## src/rtl/dino_sprite_fsm.sv

```systemverilog
// Dino sprite sequencer: picks the sprite code each cycle from game-state inputs,
// with a tick-driven frame divider for run/duck cycles and a death-flash sequence.
module dino_sprite_fsm #(
   parameter int SEL_W       = 4,
   parameter int RUN_FRAMES  = 2,
   parameter int DUCK_FRAMES = 2,
   parameter int FRAME_DIV   = 6,
   parameter int DEAD_FLASH  = 4,
   parameter int SPR_STAND   = 0,
   parameter int SPR_DEAD    = 1,
   parameter int SPR_BLANK   = 2,
   parameter int RUN_BASE    = 4,
   parameter int DUCK_BASE   = 8
) (
   input  logic             clk,
   input  logic             rst,
   input  logic             tick,
   input  logic             Airborne,
   input  logic             onGround,
   input  logic             isDuck,
   input  logic             isDead,
   input  logic             isPaused,
   input  logic             restart,
   output logic [SEL_W-1:0] DinoMovementSelect,
   output logic [2:0]       frameIdx,
   output logic [2:0]       dinoState
);

   typedef enum logic [2:0] {
      ST_STAND = 3'd0,
      ST_RUN   = 3'd1,
      ST_DUCK  = 3'd2,
      ST_JUMP  = 3'd3,
      ST_PAUSE = 3'd4,
      ST_FLASH = 3'd5,
      ST_DEAD  = 3'd6
   } state_t;

   localparam int DIV_W = (FRAME_DIV > 1) ? $clog2(FRAME_DIV) : 1;
   localparam int FL_W  = (DEAD_FLASH > 2) ? $clog2(DEAD_FLASH) : 1;

   localparam logic [DIV_W-1:0] DIV_LAST  = DIV_W'(FRAME_DIV - 1);
   localparam logic [DIV_W-1:0] DIV_ONE   = DIV_W'(1);
   localparam logic [FL_W-1:0]  FL_LAST   = FL_W'((DEAD_FLASH > 0) ? DEAD_FLASH - 1 : 0);
   localparam logic [FL_W-1:0]  FL_ONE    = FL_W'(1);
   localparam logic [2:0]       RUN_LAST  = 3'(RUN_FRAMES - 1);
   localparam logic [2:0]       DUCK_LAST = 3'(DUCK_FRAMES - 1);

   localparam logic [SEL_W-1:0] S_STAND = SEL_W'(SPR_STAND);
   localparam logic [SEL_W-1:0] S_DEAD  = SEL_W'(SPR_DEAD);
   localparam logic [SEL_W-1:0] S_BLANK = SEL_W'(SPR_BLANK);
   localparam logic [SEL_W-1:0] S_RUN   = SEL_W'(RUN_BASE);
   localparam logic [SEL_W-1:0] S_DUCK  = SEL_W'(DUCK_BASE);

   // With no flash configured a collision lands straight in DEAD.
   localparam state_t DEATH_ST = (DEAD_FLASH == 0) ? ST_DEAD : ST_FLASH;

   if ((RUN_BASE + RUN_FRAMES - 1) >= (1 << SEL_W)) begin : g_run_range
      $error("dino_sprite_fsm: run sprite codes do not fit in SEL_W bits");
   end
   if ((DUCK_BASE + DUCK_FRAMES - 1) >= (1 << SEL_W)) begin : g_duck_range
      $error("dino_sprite_fsm: duck sprite codes do not fit in SEL_W bits");
   end

   state_t           r_state;
   logic [DIV_W-1:0] r_div;
   logic [2:0]       r_frame;
   logic [FL_W-1:0]  r_flash_cnt;
   logic             r_flash_ph;
   logic [SEL_W-1:0] r_sel;

   state_t           w_next_state;
   logic             w_wrap;
   logic [DIV_W-1:0] w_next_div;
   logic [2:0]       w_next_frame;
   logic [FL_W-1:0]  w_next_cnt;
   logic             w_next_ph;
   logic [SEL_W-1:0] w_next_sel;

   always_comb begin
      w_wrap       = tick && (r_div == DIV_LAST);
      w_next_state = r_state;
      case (r_state)
         ST_FLASH: begin
            if (restart && !isDead)                       w_next_state = ST_STAND;
            else if (w_wrap && (r_flash_cnt == FL_LAST))  w_next_state = ST_DEAD;
         end
         ST_DEAD: begin
            if (restart && !isDead) w_next_state = ST_STAND;
         end
         default: begin
            if (isDead)        w_next_state = DEATH_ST;
            else if (Airborne) w_next_state = ST_JUMP;
            else if (isPaused) w_next_state = ST_PAUSE;
            else if (onGround) w_next_state = isDuck ? ST_DUCK : ST_RUN;
            else               w_next_state = ST_STAND;
         end
      endcase

      // Counters restart on any state change, which also swallows a coincident tick.
      w_next_div   = '0;
      w_next_frame = 3'd0;
      w_next_cnt   = '0;
      w_next_ph    = 1'b0;
      if (w_next_state == r_state) begin
         if ((r_state == ST_RUN) || (r_state == ST_DUCK) || (r_state == ST_FLASH))
            w_next_div = tick ? (w_wrap ? '0 : r_div + DIV_ONE) : r_div;
         case (r_state)
            ST_RUN:   w_next_frame = w_wrap ? ((r_frame == RUN_LAST) ? 3'd0 : r_frame + 3'd1) : r_frame;
            ST_DUCK:  w_next_frame = w_wrap ? ((r_frame == DUCK_LAST) ? 3'd0 : r_frame + 3'd1) : r_frame;
            ST_FLASH: begin
               w_next_cnt = w_wrap ? r_flash_cnt + FL_ONE : r_flash_cnt;
               w_next_ph  = w_wrap ? ~r_flash_ph : r_flash_ph;
            end
            default: ;
         endcase
      end

      case (w_next_state)
         ST_RUN:   w_next_sel = S_RUN + SEL_W'(w_next_frame);
         ST_DUCK:  w_next_sel = S_DUCK + SEL_W'(w_next_frame);
         ST_FLASH: w_next_sel = w_next_ph ? S_BLANK : S_DEAD;
         ST_DEAD:  w_next_sel = S_DEAD;
         default:  w_next_sel = S_STAND;
      endcase
   end

   always_ff @(posedge clk) begin
      if (!rst) begin
         r_state     <= ST_STAND;
         r_div       <= '0;
         r_frame     <= 3'd0;
         r_flash_cnt <= '0;
         r_flash_ph  <= 1'b0;
         r_sel       <= S_STAND;
      end else begin
         r_state     <= w_next_state;
         r_div       <= w_next_div;
         r_frame     <= w_next_frame;
         r_flash_cnt <= w_next_cnt;
         r_flash_ph  <= w_next_ph;
         r_sel       <= w_next_sel;
      end
   end

   assign DinoMovementSelect = r_sel;
   assign frameIdx           = r_frame;
   assign dinoState          = r_state;

endmodule

```

## config.mk

```make
export PLATFORM = ihp-sg13g2
export DESIGN_NAME = dino_sprite_fsm
export DESIGN_NICKNAME = d
export VERILOG_FILES = /design/src/rtl/dino_sprite_fsm.sv
export SDC_FILE = /design/constraint.sdc
export NUM_CORES = 1
export LEC_CHECK = 0
export CORE_AREA = 20 20 83 86
export DETAILED_ROUTE_END_ITERATION = 7
export DIE_AREA = 0 0 103 106
export DONT_BUFFER_PORTS = 1
export GPL_TIMING_DRIVEN = 0
export PLACE_DENSITY = 0.63
export SLEW_MARGIN = 0
export SYNTH_ARGS = -nofsm -noshare
export SYNTH_HDL_FRONTEND = slang
export SYNTH_SLANG_ARGS = --single-unit
```

## constraint.sdc

```tcl
create_clock -name clk -period 1.45 [get_ports clk]
set_input_delay 0.2175 -clock clk [delete_from_list [all_inputs] [get_ports clk]]
set_output_delay 0.2175 -clock clk [all_outputs]
set_load 0.01 [all_outputs]
```

==> results.md <==
- Via count: 899
- Most frequent cells after synthesis: dfrbpq_1 (16), nor2_1 (12), nand2_1 (11)
- Max-cap violations: 0
- Required time of the critical path: around 1.5 ns
- Row cnt: 16
- Worst VDD drop: 4440 uV
- CTS tree: done
- Routed WL: roughly 3.4 mm
- Vias per cell: roughly 5.7
- Final Power: 897 uW
- Tap Cells: 0
- RSZ-0062 raised after global routing: true
- DRT Metal2 WL: 1.96 mm
- Largest area contributor in the netlist: dfrbpq_1
- Vias in the first global route: between 900 and 1000
- Max-fanout violation count: 0
- FF+latch count, synth: 16
- Reg clk slew, reported paths: around 0.050 ns
- Worst-Skew Late Latency: 0.18 ns
- Pre-CTS WS: -0.173 ns
- First-pass GRT wire length: 5.46 mm
- Drt pass-1 iters: 4
- Synth Flop Type: dfrbpq_1
- Final hold violations: 0
- Layout area overhead: 14.9%
- Multi-input logic area: a little over 1000 um^2
- Total of fill cells in the finished design: 230
- Routed Antenna Nets: 0
- Antenna Cells: 0
- Worst-margin pin slew: around 0.21 ns
- Final setup vio count: 0
- Tcrit/Tclk final: 0.957
- # DRC: 0
- Slack of the critical path: just over 0.06 ns
- Crit path time final: 1.39 ns
- Clk sinks: 16
- Fmax: slightly above 700 MHz
- Post-synthesis sequential area ratio: 0.411
- GRT Total Usage: 0.0465
- Clock buffer depth: 2
- Storage cell area: 787 um^2
- DP Cell Count: 144
- PortBufs: 0
- Number of warnings issued by yosys: 1
- Layout cell share with drive strength beyond 1: 0.134
- Ports: 19
- DR WL Metal4: 52 um
- H-tree levels: 2
- Startpoint types: flip-flop
- Crit path DAT: 1.44 ns
- Final HPWL DP: 2.67 mm
- Mean Syn Cell Area: 15.0 um^2
- Initial Util: 0.505
- Metal3 wire length: approximately 1.4 mm
- CP max FO: 8
- CORE AREA: 3770 um^2
- Full die area: 10900 um^2
- Chip Width: 103 um
- R2r setup slk: 0.06 ns
- Final slew viol count: 0
- Synth unique cells: 31
- Worst min path class: in2reg
- Status: finished, final reports clean
- Lkg Pwr: 105 nW
- Fin Clk Skew: 0.00476 ns
- WL/cell: roughly 21 um
- Gp weighted congestion: around 0.46
- Slew headroom: 0.915
- Root buffer cell: buf_2
- CTS Buf Count: 5
- Top-count cell post-synth: dfrbpq_1
- Main area contributors after synthesis: dfrbpq_1 (41%), nor2_1 (4.6%), o21ai_1 (4.3%), nand2_1 (4.2%), a21oi_1 (3.3%)
- 1st-iter DRT viols: 80
- Final #Nets: approximately 170
- Power density cells: 410 nW/um^2
- Non-Filler Instances: 157
- Initial antenna violation count: 0
- Synth top area share: 0.411
- Die extent in y: 106 um
- WS Path Type: reg2reg
- Global route overflow: 0
- Synthesized area: 1910 um^2
- Gate Count Post-Synth: ~130
- CP Capture Type: flip-flop
- Pin count of the biggest net entering global routing: 9
-- per-layer routing --
layer,up-vias,global-route usage,part of all wire
Metal2,390,0.130,0.58
Metal1,497,-,-
Metal3,12,0.0658,0.40
Metal5,-,0,0
Metal4,0,0,0.015
-- flip-flops by register name, summed over array words and instances, names as in the netlist --
register,count
DinoMovementSelect,4
dinoState,3
frameIdx,3
r_div,3
r_flash_cnt,2
r_flash_ph,1
-- critical path, cell delays in order, from the launching register on --
cell      delay, ns
dfrbpq_2       0.22
buf_8          0.09
buf_16         0.07
and2_2         0.09
nand3_1        0.04
nand4_1        0.12
a221oi_1       0.22
and2_2         0.16
nand3_1        0.15
a21oi_1        0.09
-- repair_timing --
action / in CTS / in global routing
pin swaps: 5 / 9
gates resized for setup: 2 / 9
hold buffers: 0 / 0
setup buffers: 6 / 3
setup endpoints to repair: 7 / 10
-- per-stage QoR --
step / area, um^2 / util / TNS (ns) / hold slack [ns]
6_report: 2190 / 0.580 / 0 / 0.121
5_1_grt: 2190 / 0.580 / -0.278 / 0.0937
4_1_cts: 2120 / 0.563 / 0 / 0.115
3_5_place_dp: 2030 / 0.538 / -0.748 / 0.292
3_3_place_gp: 2010 / 0.534 / -0.0569 / 0.288
2_1_floorplan: 2010 / - / 0 / 0.271
-- final timing paths --
kind | depth (start not counted) | endpoint | startpoint
setup / recovery | 9 | r_div[2]$_SDFFE_PN0P_ | dinoState[1]$_SDFF_PN0_
hold / removal | 1 | dinoState[1]$_SDFF_PN0_ | rst
setup reg to reg | 9 | r_div[2]$_SDFFE_PN0P_ | dinoState[1]$_SDFF_PN0_
hold reg to reg | 2 | r_flash_cnt[1]$_SDFFE_PN0P_ | r_flash_cnt[1]$_SDFFE_PN0P_
-- power breakdown --
group	switching, mW	internal [mW]
registers	0.0109	0.611
clock network	0.0870	0.0679
logic	0.0655	0.0555
total	0.163	0.734
-- kinds of logic (layout without fill, tap and decap cells) --
family          Yosys count  count (layout)  share of synthesized area
other cells               1              16                    0.00381
simple gates             70              70                      0.350
mux                       1               1                    0.00952
flops                    16              16                      0.411
buf+inv                   9              24                     0.0467
compound gates           23              23                      0.126
xor+xnor                  7               7                     0.0533
-- final cells by class --
| type | count | share of cell area |
|---|---|---|
| Clock buffer | 5 | 0.0207 |
| Multi-Input combinational cell | 101 | 0.473 |
| Tie cell | 16 | 0.0531 |
| Inverter | 6 | 0.0149 |
| Buffer | 3 | 0.0257 |
| Timing Repair Buffer | 10 | 0.0522 |
| Sequential cell | 16 | 0.360 |
-- cell usage in the layout, fill, tap and decap left out, types with 5 or more instances in the layout --
cell,synthesis,routed
tiehi,1,16
dfrbpq_1,16,14
nand2_1,11,11
nor2_1,12,11
o21ai_1,9,9
buf_2,1,8
a21oi_1,7,7
buf_1,0,7
inv_1,6,6
nand2b_1,5,5
nor2b_1,6,5
or2_1,5,5
nand3_1,5,5
and2_1,7,5
Note: power is estimated with default switching activity, not from simulation.
